==> src/rtl/testreg_uart_reporter.sv <==
`default_nettype none
// +----------------------------------------------------------------------------+
// | Module      : testreg_uart_reporter                                        |
// | Description : Watches the test-register TEST_PROGRESS / TEST_PASS /        |
// |               TEST_FAIL values and reports them as 15-byte ASCII lines     |
// |               ("PROG "/"PASS "/"FAIL " + 8 hex digits + CR LF) on an 8N1   |
// |               UART transmit pin.                                           |
// | Ports       : clk           - system clock, rising edge                    |
// |               rst_n         - asynchronous active-low reset                |
// |               test_progress - TEST_PROGRESS value (change => PROG line)    |
// |               test_pass     - TEST_PASS value (nonzero => PASS line)       |
// |               test_fail     - TEST_FAIL value (nonzero => FAIL line)       |
// |               uart_tx       - serial output, idle high                     |
// |               busy          - high while a message is being sent           |
// |               done          - sticky, set when PASS/FAIL is launched       |
// | Revision    : 1.0 - initial release                                        |
// +----------------------------------------------------------------------------+
module testreg_uart_reporter #(
  parameter int CLK_DIV = 434
) (
  input  logic        clk,
  input  logic        rst_n,
  input  logic [31:0] test_progress,
  input  logic [31:0] test_pass,
  input  logic [31:0] test_fail,
  output logic        uart_tx,
  output logic        busy,
  output logic        done
);

  localparam int            CW        = (CLK_DIV > 1) ? $clog2(CLK_DIV) : 1;
  localparam logic [CW-1:0] CNT_MAX   = CW'(CLK_DIV - 1);
  localparam logic [CW-1:0] CNT_ONE   = CW'(1);
  localparam logic [3:0]    LAST_BYTE = 4'd14;

  typedef enum logic [1:0] {ST_IDLE, ST_START, ST_DATA, ST_STOP} state_t;
  typedef enum logic [1:0] {MSG_PROG, MSG_PASS, MSG_FAIL} msg_t;

  state_t        state_q, state_d;
  msg_t          msg_q,   msg_d;
  logic [CW-1:0] cnt_q,   cnt_d;
  logic [2:0]    bit_q,   bit_d;
  logic [3:0]    byte_q,  byte_d;
  logic          tx_q,    tx_d;
  logic [31:0]   snap_q,  snap_d;
  logic [31:0]   prev_q,  prev_d;
  logic          pend_q,  pend_d;
  logic          done_q,  done_d;
  logic          init_q,  init_d;

  logic [39:0]   tag;
  logic [7:0]    tag_char;
  logic [3:0]    nib;
  logic [7:0]    hex_char;
  logic [7:0]    cur_byte;
  logic [2:0]    bit_nxt;
  logic          start;

  // Character generation for the byte currently on the wire.
  always_comb begin
    case (msg_q)
      MSG_PASS: tag = "PASS ";
      MSG_FAIL: tag = "FAIL ";
      default:  tag = "PROG ";
    endcase
  end

  // Bytes 0..4: tag characters, leftmost character first.
  assign tag_char = 8'(tag >> {(3'd4 - byte_q[2:0]), 3'b000});
  // Bytes 5..12: snapshot nibbles, most significant first.
  assign nib      = 4'(snap_q >> {(4'd12 - byte_q), 2'b00});
  assign hex_char = (nib < 4'd10) ? {4'h3, nib} : (8'h37 + {4'h0, nib});

  always_comb begin
    if (byte_q < 4'd5)       cur_byte = tag_char;
    else if (byte_q < 4'd13) cur_byte = hex_char;
    else if (byte_q == 4'd13) cur_byte = 8'h0D;
    else                     cur_byte = 8'h0A;
  end

  assign bit_nxt = bit_q + 3'd1;

  // tx_d always carries the line level for the state being entered, so
  // uart_tx comes straight from a flop.
  always_comb begin
    state_d = state_q;
    msg_d   = msg_q;
    cnt_d   = cnt_q;
    bit_d   = bit_q;
    byte_d  = byte_q;
    tx_d    = tx_q;
    snap_d  = snap_q;
    prev_d  = prev_q;
    pend_d  = pend_q;
    done_d  = done_q;
    init_d  = init_q;
    start   = 1'b0;

    if (!init_q) begin
      // First edge out of reset only captures the current progress value.
      init_d = 1'b1;
      prev_d = test_progress;
    end else begin
      case (state_q)
        ST_IDLE: begin
          tx_d = 1'b1;
          if (!done_q) begin
            if (test_fail != 32'd0) begin
              msg_d  = MSG_FAIL;
              snap_d = test_fail;
              done_d = 1'b1;
              start  = 1'b1;
            end else if (test_pass != 32'd0) begin
              msg_d  = MSG_PASS;
              snap_d = test_pass;
              done_d = 1'b1;
              start  = 1'b1;
            end else if (pend_q) begin
              msg_d  = MSG_PROG;
              snap_d = prev_q;
              pend_d = 1'b0;
              start  = 1'b1;
            end
          end
          if (start) begin
            state_d = ST_START;
            cnt_d   = CNT_MAX;
            byte_d  = 4'd0;
            tx_d    = 1'b0;
          end
        end
        ST_START: begin
          if (cnt_q == '0) begin
            state_d = ST_DATA;
            cnt_d   = CNT_MAX;
            bit_d   = 3'd0;
            tx_d    = cur_byte[0];
          end else begin
            cnt_d = cnt_q - CNT_ONE;
          end
        end
        ST_DATA: begin
          if (cnt_q == '0) begin
            cnt_d = CNT_MAX;
            if (bit_q == 3'd7) begin
              state_d = ST_STOP;
              tx_d    = 1'b1;
            end else begin
              bit_d = bit_nxt;
              tx_d  = cur_byte[bit_nxt];
            end
          end else begin
            cnt_d = cnt_q - CNT_ONE;
          end
        end
        ST_STOP: begin
          if (cnt_q == '0) begin
            if (byte_q == LAST_BYTE) begin
              state_d = ST_IDLE;
              tx_d    = 1'b1;
            end else begin
              state_d = ST_START;
              cnt_d   = CNT_MAX;
              byte_d  = byte_q + 4'd1;
              tx_d    = 1'b0;
            end
          end else begin
            cnt_d = cnt_q - CNT_ONE;
          end
        end
        default: begin
          state_d = ST_IDLE;
          tx_d    = 1'b1;
        end
      endcase

      // A change seen on the launch edge itself is still reported later.
      if (test_progress != prev_q) begin
        prev_d = test_progress;
        pend_d = 1'b1;
      end
      // After PASS/FAIL nothing else is ever reported.
      if (done_d) begin
        pend_d = 1'b0;
      end
    end
  end

  always_ff @(posedge clk or negedge rst_n) begin
    if (!rst_n) begin
      state_q <= ST_IDLE;
      msg_q   <= MSG_PROG;
      cnt_q   <= '0;
      bit_q   <= 3'd0;
      byte_q  <= 4'd0;
      tx_q    <= 1'b1;
      snap_q  <= 32'd0;
      prev_q  <= 32'd0;
      pend_q  <= 1'b0;
      done_q  <= 1'b0;
      init_q  <= 1'b0;
    end else begin
      state_q <= state_d;
      msg_q   <= msg_d;
      cnt_q   <= cnt_d;
      bit_q   <= bit_d;
      byte_q  <= byte_d;
      tx_q    <= tx_d;
      snap_q  <= snap_d;
      prev_q  <= prev_d;
      pend_q  <= pend_d;
      done_q  <= done_d;
      init_q  <= init_d;
    end
  end

  assign uart_tx = tx_q;
  assign busy    = (state_q != ST_IDLE);
  assign done    = done_q;

endmodule
`default_nettype wire
==> config.mk <==
export PLATFORM = asap7
export DESIGN_NAME = testreg_uart_reporter
export DESIGN_NICKNAME = d
export VERILOG_FILES = /design/src/rtl/testreg_uart_reporter.sv
export SDC_FILE = /design/constraint.sdc
export NUM_CORES = 1
export LEC_CHECK = 0
export BUFFER_PORTS_ARGS = -buffer_cell BUFx3_ASAP7_75t_R
export CORE_UTILIZATION = 50
export CORNER = WC
export DETAILED_ROUTE_END_ITERATION = 7
export GPL_TIMING_DRIVEN = 1
export HOLD_SLACK_MARGIN = 15.0
export MAX_ROUTING_LAYER = M5
export PLACE_DENSITY = 0.83
export SLEW_MARGIN = 0
export SYNTH_ARGS = -nofsm -noshare
export SYNTH_HDL_FRONTEND = slang
export SYNTH_SLANG_ARGS = --single-unit
==> constraint.sdc <==
# times in ps, capacitances in fF
create_clock -name clk -period 1490 [get_ports clk]
set_input_delay 74.5 -clock clk [delete_from_list [all_inputs] [get_ports clk]]
set_output_delay 74.5 -clock clk [all_outputs]
set_load 5 [all_outputs]
-- Word level (Yosys, flattened, before mapping)
Index checks and enable logic that the tools add are counted.
- output and inout port bits: 3
- register bits: 88
- input port bits: 98
- bitwise logic cells: 1
- order comparisons: 4
- eq/ne operators: 21
- reduce and logical (&&, ||, !) cells: 17
- add/sub/neg operators: 6
- shifts and indexed selects: 2
- multiplexer cells: 59
- operator list (operator ; number):
    $mux W32 ; 5
    $pmux W37 S2 ; 1
    $reduce_bool A32 Y1 ; 2
    $shr A40 B6 Y8 ; 1
    $mux W9 ; 4
    $ne A32 B32 Y1 ; 1
    $shr A32 B6 Y4 ; 1
    $pmux W9 S3 ; 1
    $mux W1 ; 25
    $mux W2 ; 8
    $reduce_and A5 Y1 ; 3
    $mux W7 ; 2
    $mux W3 ; 4
    $mux W4 ; 3
    $ne A2 B2 Y1 const B ; 6
    $logic_not A9 Y1 ; 1
    $ne A3 B1 Y1 const B ; 3
    $sub A9 B1 Y9 const B ; 1
    $eq A4 B4 Y1 const B ; 2
    $lt A4 B4 Y1 const B ; 2
    $mux W8 ; 1
    $pmux W2 S4 ; 1
    $pmux W4 S2 ; 1
    $reduce_and A4 Y1 ; 2
    22 further kinds ; 29

-- Logic depth before layout (Yosys ltp)
Gate-level depths: netlist of run 1.
- word-level depth: 11
- depth in mapped cells: 11

-- Worst setup path before layout of run 1
OpenSTA, ideal clock, no wires.
- path type: reg2reg
- start point: register byte_q[3]
- end point: register tx_q, in the netlist uart_tx
- clock period less this slack: 565.8 ps
- path slack: 924.2 ps
- stages on the path, launching flop included: 10
- library setup time: 36.3 ps
- arrival time: 529.6 ps
- path through: DFFASRHQNx1 INVx1 OA211x2 OA211x2 OR4x1 OR2x2 OA222x2 OA21x2 AO32x1 AOI21x1
- cells in the longest elaborated chain, start to end: 11
- RTL lines (item ; RTL line ; text):
    from (decl) ; 43 ; logic [3:0] byte_q, byte_d;
    from (signal assigned) ; 207 ; byte_q <= byte_d;
    $sub A4 B4 Y4 ; 71 ; assign nib = 4'(snap_q >> {(4'd12 - byte_q), 2'b00});
    $shr A32 B6 Y4 ; 71 ;
    $add A6 B4 Y7 or $lt A4 B4 Y1 (tied branches) ; 72 ; assign hex_char = (nib < 4'd10) ? {4'h3, nib} : (8'h37 + {4'h0, nib});
    $mux W7 ; 72 ;
    $mux W7 ; 76 ; else if (byte_q < 4'd13) cur_byte = hex_char;
    $mux W8 ; 75 ; if (byte_q < 4'd5) cur_byte = tag_char;
    $bmux W1 S3 ; 150 ; tx_d = cur_byte[bit_nxt];
    $mux W1 (not written as such) ; 150 ;
    $mux W1 ; 145 ; if (bit_q == 3'd7) begin
    $mux W1 ; 143 ; if (cnt_q == '0) begin
    $pmux W1 S4 (*) ; 104 ; case (state_q)
    to (signal assigned) ; 208 ; tx_q <= tx_d;
    to (decl) ; 44 ; logic tx_q, tx_d;
Mark *: on every way between the ends. The rest lies on a longest branch, timed or not. The select of a mux whose other input is x is not followed.
A chain may end at the register's enable or synchronous reset.

-- Worst setup path in the final report of run 1
- start point: register byte_q[1]
- end point: register tx_q, in the netlist uart_tx
The elaborated chain is that of the path after synthesis.

==> flow_results.xml, run 1 <==
<?xml version="1.0" encoding="UTF-8"?>
<metrics>
  <group name="run_status">
    <metric name="run_status" unit="">complete, no violations</metric>
  </group>
  <group name="logic_synthesis">
    <metric name="syn_inst" unit="">581</metric>
    <metric name="synth-async-reset-ratio" unit="">1.00</metric>
    <metric name="post_synth_instance_area" unit="um^2">80.1</metric>
    <metric name="dominant_cell_type_by_area_after_synthesis" unit="">DFFASRHQNx1</metric>
    <metric name="synth_top_area_share" unit="">0.417</metric>
    <metric name="synth_seq_area_share" unit="">0.417</metric>
    <metric name="synth.ff_latch_count" unit="">88</metric>
    <metric name="ys_warn_count" unit="">1</metric>
    <metric name="synth_ff_type" unit="">DFFASRHQNx1</metric>
    <metric name="ys_top_cells_by_area" unit="">DFFASRHQNx1, OA21x2, XNOR2x2</metric>
    <metric name="synth_area_per_cell" unit="um^2">0.138</metric>
    <metric name="synth_cell_types" unit="">37</metric>
  </group>
  <group name="timing">
    <metric name="setup_viol" unit="">0</metric>
    <metric name="tightestPinTransition" unit="ps">221</metric>
    <metric name="fmax" unit="GHz">1.46</metric>
    <metric name="period_minus_slack" unit="ps">685</metric>
    <metric name="max_transition_margin" unit="">0.311</metric>
    <metric name="grt_setup_unrepaired" unit="">no</metric>
    <metric name="worst_setup_skew_after_layout" unit="ps">6.94</metric>
    <metric name="final.period_utilization" unit="">0.460</metric>
    <metric name="timing.setup.tns" unit="ps">0</metric>
    <metric name="fin_ws" unit="ps">805</metric>
    <metric name="slew_viol_final" unit="">0</metric>
    <metric name="hold_viol" unit="">0</metric>
  </group>
  <group name="power">
    <metric name="cellPowerDensity" unit="mW/mm^2">871</metric>
    <metric name="ir_drop" unit="mV">0.354</metric>
    <metric name="leakage" unit="nW">1120</metric>
    <metric name="total_power" unit="uW">84.9</metric>
  </group>
  <group name="worst_setup_path">
    <metric name="rr_endpoint" unit="">uart_tx</metric>
    <metric name="critical_path.reg2reg.startpoint" unit="">byte_q[1]</metric>
    <metric name="critical_path_required" unit="ps">1559</metric>
    <metric name="crit_type" unit="">reg2reg</metric>
    <metric name="setup.worst_path.start_class" unit="">register</metric>
    <metric name="r2r.worst_path.cells" unit="">10</metric>
    <metric name="arrival" unit="ps">754</metric>
    <metric name="slack_of_the_worst_reg_to_reg_path" unit="ps">805</metric>
    <metric name="worstSetupEndpointType" unit="">register</metric>
    <metric name="path_max_fanout" unit="">32</metric>
  </group>
  <group name="cts">
    <metric name="sink_count_of_the_clock_tree" unit="">88</metric>
    <metric name="ctsResizeCount" unit="">0</metric>
    <metric name="cts.reportedPaths.clkPinSlew" unit="ps">39</metric>
    <metric name="cts.hold.buffers_added" unit="">64</metric>
    <metric name="clock_latency" unit="ps">96</metric>
    <metric name="post-cts-setup-buffer-count" unit="">0</metric>
    <metric name="tritoncts" unit="">done</metric>
    <metric name="cts.path.max_buffers" unit="">2</metric>
    <metric name="cts-buffers-inserted" unit="">9</metric>
    <metric name="cell_chosen_for_the_clock_root" unit="">BUFx4</metric>
    <metric name="cts-htree-levels" unit="">3</metric>
  </group>
  <group name="min_path">
    <metric name="hold_path.class" unit="">in2reg</metric>
    <metric name="min_from" unit="">test_progress[24]</metric>
    <metric name="whs_endpoint" unit="">prev_q[24]</metric>
    <metric name="hold_path_depth" unit="">3</metric>
  </group>
  <group name="placed_design">
    <metric name="routabilityCongestion" unit="">0.665</metric>
    <metric name="pre_cts_ws" unit="ps">812</metric>
    <metric name="io_buffers" unit="">100</metric>
    <metric name="place_inst" unit="">806</metric>
    <metric name="dpl.hpwl" unit="um">1440</metric>
  </group>
  <group name="routing">
    <metric name="drtPass1Iterations" unit="">4</metric>
    <metric name="detail_route.wl_per_cell" unit="um">2.14</metric>
    <metric name="drt_drc_violations_left" unit="">0</metric>
    <metric name="drt-total-wl" unit="um">1900</metric>
    <metric name="number_of_nets_with_antenna_violations_after_routing" unit="">0</metric>
    <metric name="drc_marker_count_from_the_first_detailed_route_iteration" unit="">191</metric>
    <metric name="viasPerCell" unit="">7.11</metric>
    <metric name="vias" unit="">6309</metric>
  </group>
  <group name="cells_and_area">
    <metric name="most_common_library_cell_in_the_layout_ignoring_fill_and_taps" unit="">BUFx3</metric>
    <metric name="layout_common_cells" unit="">BUFx3, TIEHIx1, DFFASRHQNx1</metric>
    <metric name="layout-drive-gt1-share" unit="">0.428</metric>
    <metric name="layout.cells.non_filler" unit="">887</metric>
    <metric name="area_growth" unit="%">21.8</metric>
    <metric name="number_of_nets_at_the_end_of_the_flow" unit="">888</metric>
    <metric name="ant_diodes" unit="">0</metric>
    <metric name="n_fill_cell" unit="">705</metric>
  </group>
  <group name="floorplanning">
    <metric name="initial_utilization" unit="">0.513</metric>
    <metric name="die_area" unit="um^2">215</metric>
    <metric name="die_h" unit="um">14.7</metric>
    <metric name="boundaryPins" unit="">101</metric>
    <metric name="core" unit="um^2">156</metric>
    <metric name="die_w" unit="um">14.7</metric>
    <metric name="placementRows" unit="">46</metric>
  </group>
  <group name="global_route">
    <metric name="grt_overflow" unit="">0</metric>
    <metric name="grt_max_degree" unit="">58</metric>
    <metric name="grt_util_all_layers" unit="">0.141</metric>
    <metric name="via_count_of_the_first_global_routing_pass" unit="">5838</metric>
    <metric name="grt_first_pass_wirelength" unit="um">2940</metric>
  </group>
  <group name="job">
    <metric name="drv.max_cap_violation_count" unit="">0</metric>
  </group>
</metrics>
-- power breakdown --
group          leakage [nW]  switching [mW]  total (mW)  internal, mW
Combinational           899         0.00598      0.0150       0.00810
Clock                  25.3          0.0181      0.0313        0.0132
Sequential              194         0.00104      0.0386        0.0374
-- Yosys cell counts (all sizes together) (2+ instances only) --
library cell and n:
OR5 12, AND3 14, AOI21 3, AO32 4
OR4 21, AO21 28, INV 54, OR2 7
NOR2 47, DFFASRHQN 88, OA211 17, NOR3 2
AND4 7, OAI21 10, NAND2 20, AO221 4
XNOR2 34, BUF 60, OAI22 3, OR3 47
AND2 14, OA21 78
-- worst max-delay path, stage by stage (launching register included) --
cell	delay, ps
DFFASRHQNx1	85
BUFx2	100
NAND2x1	70
OA211x2	70
OA211x2	58
OR4x1	78
OA21x2	50
AO21x1	33
AO221x1	42
AO32x1	49
AOI21x1	17
-- cell families after synthesis --
kind of cell / Yosys count / share of synthesized area
simple gates: 192 / 0.225
compound gates: 151 / 0.201
buf+inv: 114 / 0.0865
flops: 88 / 0.417
xor+xnor: 34 / 0.0686
fa+ha+maj: 1 / 0.00164
other cells: 1 / 0.000546
-- worst max path at each step --
stage	start	to	slack, ps	cells past startpoint
6_report	byte_q[1]	uart_tx	805	10
4_1_cts	byte_q[1]	uart_tx	812	10
2_1_floorplan	byte_q[3]	uart_tx	924	9
3_3_place_gp	byte_q[1]	uart_tx	824	10
5_1_grt	byte_q[1]	uart_tx	786	10
3_5_place_dp	byte_q[1]	uart_tx	812	10
-- registers in the layout (all words and copies together), names as in the netlist --
register,cells
pend_q,1
state_q,2
snap_q,32
cnt_q,9
prev_q,32
bit_q,3
init_q,1
done,1
uart_tx,1
msg_q,2
byte_q,4
-- final cells by class --
class	count	area (um^2)	area share
Clock buffer	14	1.41	0.0145
Sequential cell	88	33.4	0.342
Timing Repair Buffer	170	13.9	0.142
Clock inverter	2	0.160	0.00164
Multi-Input combinational cell	378	39.8	0.408
Tie cell	89	3.89	0.0399
Inverter	54	2.38	0.0244
Tap cell	92	2.68	0.0275
-- metrics by stage --
stage / hold WS, ps / area [um^2] / util
final: 27.0 / 97.5 / 0.624
after global routing: 19.7 / 97.5 / 0.624
after CTS: 15.3 / 97.5 / 0.624
after detailed placement: 81.8 / 91.2 / 0.584
after global placement: 81.7 / 91.2 / 0.584
after floorplan: 31.7 / 83.9 / -
-- layer usage --
layer | share of wire | wire length, um | vias to the layer above | track usage
M1 | - | - | 2304 | -
M2 | 0.34 | 650 | 3378 | 0.248
M3 | 0.51 | 964 | 558 | 0.226
M4 | 0.11 | 210 | 69 | 0.0262
M5 | 0.037 | 71 | 0 | 0.0295
M6 | 0 | 0 | 0 | -
M7 | 0 | 0 | - | -
Note: power is estimated with default switching activity, not from simulation.
==> run 2: changes to the inputs <==
==> constraint.sdc (replaced) <==
# times in ps, capacitances in fF
create_clock -name clk -period 670 [get_ports clk]
set_input_delay 33.5 -clock clk [delete_from_list [all_inputs] [get_ports clk]]
set_output_delay 33.5 -clock clk [all_outputs]
set_load 5 [all_outputs]
==> run 2 against run 1 <==
Compared with the run above:
- maximum frequency is 13% higher
- global-route usage is 2.6 points higher
- largest cell class unchanged
- combinational power grew to 2.8 times the previous value
- clock power is 140% higher
- utilization is 4.9 points higher
- critical endpoint unchanged
- non-clock buffer count is 102 higher
- clock skew is 1.2 ps higher
==> flow_results.xml, run 2 (synthesis gave the netlist of run 1 again) <==
<?xml version="1.0" encoding="UTF-8"?>
<metrics>
  <group name="worst_setup_path">
    <metric name="r2r.worst_path.cells" unit="">9</metric>
    <metric name="slack_of_the_worst_reg_to_reg_path" unit="ps">62</metric>
    <metric name="critical-path-top-cell-by-count" unit="">OA211x2</metric>
    <metric name="crit_type" unit="">reg2reg</metric>
    <metric name="worst_path_dominant_cell_family" unit="">compound AO/OA/AOI/OAI gates</metric>
    <metric name="critical_path.reg2reg.startpoint" unit="">byte_q[3]</metric>
    <metric name="critical_path_required" unit="ps">737</metric>
    <metric name="worstSetupEndpointType" unit="">register</metric>
    <metric name="crit_buf_inv" unit="">1</metric>
    <metric name="critPathMaxStageDelay" unit="ps">109</metric>
    <metric name="crit_chain" unit="">INVx1 &gt; OA211x2 &gt; OA211x2 &gt; OR4x1 &gt; OA21x2 &gt; AO21x1 &gt; AO221x1 &gt; AO32x1 &gt; AOI21x1</metric>
    <metric name="rr_endpoint" unit="">uart_tx</metric>
    <metric name="arrival" unit="ps">676</metric>
    <metric name="setup.worst_path.start_class" unit="">register</metric>
    <metric name="crit_path_top_delay_cell" unit="">DFFASRHQNx1</metric>
    <metric name="path_max_fanout" unit="">10</metric>
  </group>
  <group name="routing">
    <metric name="drtPass1Iterations" unit="">4</metric>
    <metric name="drt-total-wl" unit="um">2260</metric>
    <metric name="number_of_nets_with_antenna_violations_after_routing" unit="">0</metric>
    <metric name="detail_route.wl_per_cell" unit="um">2.29</metric>
    <metric name="detailroute.wirelength.m4" unit="um">301</metric>
    <metric name="m3_wirelength" unit="um">1220</metric>
    <metric name="vias" unit="">7150</metric>
    <metric name="detailed_routing_wirelength_on_m2" unit="um">645</metric>
    <metric name="viasPerCell" unit="">7.23</metric>
    <metric name="drt_drc_violations_left" unit="">0</metric>
    <metric name="drc_marker_count_from_the_first_detailed_route_iteration" unit="">256</metric>
    <metric name="maxUsedRoutingLayer" unit="">M5</metric>
  </group>
  <group name="cells_and_area">
    <metric name="area_growth" unit="%">31.4</metric>
    <metric name="layout_common_cells" unit="">BUFx2, BUFx3, TIEHIx1</metric>
    <metric name="most_common_library_cell_in_the_layout_ignoring_fill_and_taps" unit="">BUFx2</metric>
    <metric name="regArea" unit="um^2">33.4</metric>
    <metric name="layout.core_utilization" unit="">0.673</metric>
    <metric name="ant_diodes" unit="">0</metric>
    <metric name="multi_input_comb_area" unit="um^2">39.8</metric>
    <metric name="largestRegisters" unit="">prev_q x32, snap_q x32, cnt_q x9</metric>
    <metric name="layout-drive-gt1-share" unit="">0.493</metric>
    <metric name="number_of_nets_at_the_end_of_the_flow" unit="">990</metric>
    <metric name="n_fill_cell" unit="">644</metric>
  </group>
  <group name="placed_design">
    <metric name="routabilityCongestion" unit="">0.631</metric>
    <metric name="dpl.hpwl" unit="um">1450</metric>
    <metric name="io_buffers" unit="">100</metric>
    <metric name="pre_cts_ws" unit="ps">66.7</metric>
  </group>
  <group name="timing">
    <metric name="setup_viol" unit="">0</metric>
    <metric name="max_transition_margin" unit="">0.363</metric>
    <metric name="grt_setup_unrepaired" unit="">no</metric>
    <metric name="period_minus_slack" unit="ps">608</metric>
    <metric name="hold_viol" unit="">0</metric>
    <metric name="fin_ws" unit="ps">61.5</metric>
    <metric name="worst_setup_skew_after_layout" unit="ps">8.17</metric>
    <metric name="final.period_utilization" unit="">0.908</metric>
    <metric name="slew_viol_final" unit="">0</metric>
    <metric name="fmax" unit="GHz">1.64</metric>
    <metric name="timing.setup.tns" unit="ps">0</metric>
    <metric name="tightestPinTransition" unit="ps">204</metric>
  </group>
  <group name="min_path">
    <metric name="hold_path.class" unit="">in2async</metric>
  </group>
  <group name="floorplanning">
    <metric name="placementRows" unit="">46</metric>
    <metric name="initial_utilization" unit="">0.513</metric>
    <metric name="boundaryPins" unit="">101</metric>
    <metric name="die_area" unit="um^2">215</metric>
    <metric name="core" unit="um^2">156</metric>
    <metric name="die_h" unit="um">14.7</metric>
    <metric name="die_w" unit="um">14.7</metric>
  </group>
  <group name="global_route">
    <metric name="grt_util_all_layers" unit="">0.167</metric>
    <metric name="grt_overflow" unit="">0</metric>
    <metric name="grt_max_degree" unit="">60</metric>
    <metric name="via_count_of_the_first_global_routing_pass" unit="">6627</metric>
    <metric name="grt_first_pass_wirelength" unit="um">3410</metric>
  </group>
  <group name="power">
    <metric name="cellPowerDensity" unit="mW/mm^2">1910</metric>
    <metric name="ir_drop" unit="mV">0.971</metric>
    <metric name="leakage" unit="nW">1220</metric>
  </group>
  <group name="job">
    <metric name="drv.max_cap_violation_count" unit="">0</metric>
  </group>
  <group name="cts">
    <metric name="post-cts-setup-buffer-count" unit="">0</metric>
    <metric name="cts-buffers-inserted" unit="">9</metric>
    <metric name="clock_latency" unit="ps">96</metric>
    <metric name="cts-htree-levels" unit="">3</metric>
    <metric name="tritoncts" unit="">done</metric>
    <metric name="cell_chosen_for_the_clock_root" unit="">BUFx4</metric>
    <metric name="sink_count_of_the_clock_tree" unit="">88</metric>
    <metric name="cts.reportedPaths.clkPinSlew" unit="ps">41</metric>
    <metric name="cts.path.max_buffers" unit="">2</metric>
  </group>
  <group name="run_status">
    <metric name="run_status" unit="">complete, no violations</metric>
  </group>
</metrics>
-- run 2: changes by cell type in the layout (fill, tap and decap cells not counted) --
cell / before / now
BUFx2: 73 / 169
BUFx3: 100 / 102
BUFx8: 0 / 2
INVx3: 1 / 2
INVx4: 1 / 2
-- run 2: worst max-delay path by stage --
stage	start	to	slack, ps	depth (start not counted)
detailed placement	byte_q[3]	uart_tx	67	9
finish	byte_q[3]	uart_tx	62	9
global placement	byte_q[2]	uart_tx	84	9
CTS	byte_q[3]	uart_tx	65	9
floorplan	byte_q[3]	uart_tx	104	9
global route	byte_q[3]	uart_tx	50	9
-- run 2: cell type report --
class                   instances  area share
tie cells                      89      0.0370
clock inverters                 4     0.00305
repair buffers                272       0.204
flip-flops and latches         88       0.317
multi-input cells             378       0.378
clock buffers                  12      0.0130
inverters                      54      0.0226
well taps                      92      0.0255
-- run 2: power by group --
part / internal, mW / total, mW / switching, mW
Sequential: 0.0831 / 0.0858 / 0.00254
Combinational: 0.0239 / 0.0417 / 0.0168
Clock: 0.0311 / 0.0736 / 0.0425
Total: 0.138 / 0.201 / 0.0619
-- run 2: stage by stage --
stage	hold slack (ps)	instance area, um^2	total power [mW]	instances
5_1_grt	16.1	105	0.205	989
2_1_floorplan	-9.34	83.9	0.101	669
3_5_place_dp	40.7	91.5	0.115	809
6_report	17.8	105	0.201	989
3_3_place_gp	40.6	91.5	0.114	809
4_1_cts	15.1	105	0.197	988
-- run 2: worst reg2reg max path, stage delays in order (launching register included) --
cell	delay, ps
DFFASRHQNx1	109
INVx1	59
OA211x2	79
OA211x2	59
OR4x1	79
OA21x2	51
AO21x1	35
AO221x1	42
AO32x1	50
AOI21x1	20
-- run 2: metal layers --
metal	vias up	GRT usage
M4	94	0.0296
M2	3797	0.261
M7	-	-
M3	748	0.294
M1	2511	-
M5	0	0.0339
M6	0	-
-- run 2: repair_timing --
action | in CTS | in global routing
hold buffers | 163 | 1
endpoints found under the setup margin | 0 | 0
hold endpoints to repair | 124 | 1
==> run 3: changes to the inputs <==
--- a/config.mk
+++ b/config.mk
@@ -6,13 +6,15 @@
 export NUM_CORES = 1
 export LEC_CHECK = 0
 export BUFFER_PORTS_ARGS = -buffer_cell BUFx3_ASAP7_75t_R
-export CORE_UTILIZATION = 50
+export CELL_PAD_IN_SITES_DETAIL_PLACEMENT = 0
+export CELL_PAD_IN_SITES_GLOBAL_PLACEMENT = 1
+export CORE_UTILIZATION = 46
 export CORNER = WC
 export DETAILED_ROUTE_END_ITERATION = 7
 export GPL_TIMING_DRIVEN = 1
 export HOLD_SLACK_MARGIN = 15.0
 export MAX_ROUTING_LAYER = M5
-export PLACE_DENSITY = 0.83
+export PLACE_DENSITY = 0.92
 export SLEW_MARGIN = 0
 export SYNTH_ARGS = -nofsm -noshare
 export SYNTH_HDL_FRONTEND = slang
==> run 3 against run 2 <==
Compared with the run above:
- sequential cell count did not move
- setup slack got worse by 13 ps
- non-clock buffer count up 5
- critical path type unchanged
- highest routed layer unchanged
==> flow_results.xml, run 3 (synthesis gave the netlist of run 1 again) <==
<?xml version="1.0" encoding="UTF-8"?>
<metrics>
  <group name="run_status">
    <metric name="run_status" unit="">complete, no violations</metric>
  </group>
  <group name="timing">
    <metric name="final.period_utilization" unit="">0.927</metric>
    <metric name="max_transition_margin" unit="">0.344</metric>
    <metric name="fmax" unit="GHz">1.61</metric>
    <metric name="worst_setup_skew_after_layout" unit="ps">7.15</metric>
    <metric name="slew_viol_final" unit="">0</metric>
    <metric name="grt_setup_unrepaired" unit="">no</metric>
    <metric name="period_minus_slack" unit="ps">621</metric>
    <metric name="hold_viol" unit="">0</metric>
    <metric name="setup_viol" unit="">0</metric>
    <metric name="timing.setup.tns" unit="ps">0</metric>
    <metric name="tightestPinTransition" unit="ps">210</metric>
  </group>
  <group name="worst_setup_path">
    <metric name="setup.worst_path.start_class" unit="">register</metric>
    <metric name="worstSetupEndpointType" unit="">register</metric>
    <metric name="crit_type" unit="">reg2reg</metric>
    <metric name="arrival" unit="ps">690</metric>
    <metric name="crit_chain" unit="">NAND2x1 &gt; OA211x2 &gt; OA211x2 &gt; OR4x1 &gt; OA21x2 &gt; AO21x1 &gt; AO221x1 &gt; AO32x1 &gt; AOI21x1</metric>
    <metric name="critical-path-top-cell-by-count" unit="">OA211x2</metric>
    <metric name="crit_path_top_delay_cell" unit="">DFFASRHQNx1</metric>
    <metric name="path_max_fanout" unit="">9</metric>
    <metric name="worst_path_dominant_cell_family" unit="">compound AO/OA/AOI/OAI gates</metric>
    <metric name="crit_buf_inv" unit="">0</metric>
    <metric name="critPathMaxStageDelay" unit="ps">136</metric>
    <metric name="critical_path_required" unit="ps">739</metric>
  </group>
  <group name="placed_design">
    <metric name="io_buffers" unit="">100</metric>
    <metric name="dpl.hpwl" unit="um">1450</metric>
    <metric name="dpl_cell_area" unit="um^2">91.8</metric>
    <metric name="routabilityCongestion" unit="">0.622</metric>
  </group>
  <group name="routing">
    <metric name="drt_drc_violations_left" unit="">0</metric>
    <metric name="detail_route.wl_per_cell" unit="um">2.19</metric>
    <metric name="viasPerCell" unit="">6.97</metric>
    <metric name="drc_marker_count_from_the_first_detailed_route_iteration" unit="">156</metric>
    <metric name="detailroute.wirelength.m4" unit="um">254</metric>
    <metric name="number_of_nets_with_antenna_violations_after_routing" unit="">0</metric>
    <metric name="vias" unit="">6955</metric>
    <metric name="drt-total-wl" unit="um">2190</metric>
    <metric name="m3_wirelength" unit="um">1150</metric>
    <metric name="detailed_routing_wirelength_on_m2" unit="um">700</metric>
    <metric name="drtPass1Iterations" unit="">4</metric>
  </group>
  <group name="cts">
    <metric name="cell_chosen_for_the_clock_root" unit="">BUFx4</metric>
    <metric name="cts.path.max_buffers" unit="">2</metric>
    <metric name="cts-buffers-inserted" unit="">9</metric>
    <metric name="cts.reportedPaths.clkPinSlew" unit="ps">41</metric>
    <metric name="tritoncts" unit="">done</metric>
    <metric name="cts-htree-levels" unit="">3</metric>
    <metric name="post-cts-setup-buffer-count" unit="">0</metric>
    <metric name="sink_count_of_the_clock_tree" unit="">88</metric>
    <metric name="clock_latency" unit="ps">98</metric>
  </group>
  <group name="power">
    <metric name="p_clk_frac" unit="">0.390</metric>
    <metric name="cellPowerDensity" unit="mW/mm^2">1970</metric>
    <metric name="seqPwrFrac" unit="">0.411</metric>
    <metric name="leakage" unit="nW">1240</metric>
    <metric name="comb_power_share" unit="">0.199</metric>
    <metric name="ir_drop" unit="mV">0.891</metric>
    <metric name="p_switching" unit="uW">63.7</metric>
    <metric name="proportion_of_total_power_due_to_net_switching" unit="">0.305</metric>
    <metric name="internal-power" unit="uW">144</metric>
  </group>
  <group name="cells_and_area">
    <metric name="final_std_cell_area_no_fill" unit="um^2">106</metric>
    <metric name="number_of_nets_at_the_end_of_the_flow" unit="">995</metric>
    <metric name="layout.core_utilization" unit="">0.623</metric>
    <metric name="layout-drive-gt1-share" unit="">0.496</metric>
    <metric name="most_common_library_cell_in_the_layout_ignoring_fill_and_taps" unit="">BUFx2</metric>
    <metric name="area_growth" unit="%">32.3</metric>
    <metric name="layout_common_cells" unit="">BUFx2, BUFx3, TIEHIx1</metric>
    <metric name="ant_diodes" unit="">0</metric>
    <metric name="largestRegisters" unit="">prev_q x32, snap_q x32, cnt_q x9</metric>
  </group>
  <group name="floorplanning">
    <metric name="placementRows" unit="">48</metric>
    <metric name="core" unit="um^2">170</metric>
    <metric name="die_h" unit="um">15.2</metric>
    <metric name="initial_utilization" unit="">0.471</metric>
    <metric name="die_w" unit="um">15.2</metric>
    <metric name="boundaryPins" unit="">101</metric>
    <metric name="die_area" unit="um^2">231</metric>
  </group>
  <group name="global_route">
    <metric name="grt-busiest-layer" unit="">M3</metric>
    <metric name="groute.layer.m4.usage" unit="">0.0302</metric>
    <metric name="m3_track_usage_gr" unit="">0.251</metric>
    <metric name="grt_first_pass_wirelength" unit="um">3300</metric>
    <metric name="grt.m2_usage" unit="">0.241</metric>
    <metric name="grt_max_degree" unit="">50</metric>
    <metric name="via_count_of_the_first_global_routing_pass" unit="">6521</metric>
    <metric name="grt_util_all_layers" unit="">0.149</metric>
    <metric name="grt_overflow" unit="">0</metric>
  </group>
  <group name="job">
    <metric name="drv.max_cap_violation_count" unit="">0</metric>
  </group>
  <group name="min_path">
    <metric name="hold_path.class" unit="">in2async</metric>
  </group>
</metrics>
## run 3: per-stage QoR
stage	worst slack (ps)	total power [mW]	std cells	hold WS (ps)
after floorplan	104	0.101	669	-9.34
after global placement	72.1	0.114	815	40.4
after detailed placement	57.1	0.115	815	40.4
after CTS	53.0	0.205	996	19.0
after global routing	30.7	0.213	998	15.1
final	48.7	0.209	998	19.8
## run 3: final timing paths
path	startpoint	end	slack, ps	cells past startpoint
setup / recovery	byte_q[1]	uart_tx	49	9
hold / removal	rst_n	uart_tx	20	5
setup reg to reg	byte_q[1]	uart_tx	49	9
hold reg to reg	cnt_q[5]	cnt_q[5]	94	1
max in group asynchronous	rst_n	snap_q[12]	558	5
min in group clk	test_fail[22]	snap_q[22]	21	4
## run 3: repair_timing
action | in CTS | in global routing
endpoints found under the hold margin | 114 | 2
hold buffers | 165 | 2
setup endpoints to repair | 0 | 0
## run 3: metal layers
metal	part of all wire	vias to the layer above
M6	0	0
M7	0	-
M1	-	2521
M5	0.041	0
M4	0.12	88
M2	0.32	3748
M3	0.52	598
## run 3: worst min-delay path, stage by stage
cell   delay (ps)
BUFx2          19
BUFx2          22
BUFx2          23
BUFx4          35
BUFx2          32
## run 3: layout make-up
cell class                 instances  area (um^2)
tap                               96         2.80
timing repair buffer             277         21.8
clock buffer                      12         1.53
tie                               89         3.89
sequential                        88         33.4
multi-input combinational        378         39.8
clock inverter                     4        0.394
fill                             767         64.1
inverter                          54         2.38
## run 3: power by group through the flow
stage	registers (mW)	clock network [mW]	logic, mW
6_report	0.0857	0.0814	0.0414
5_1_grt	0.0858	0.0849	0.0425
4_1_cts	0.0855	0.0803	0.0394
3_5_place_dp	0.0881	0	0.0265
3_3_place_gp	0.0880	0	0.0264
2_1_floorplan	0.0877	0	0.0132
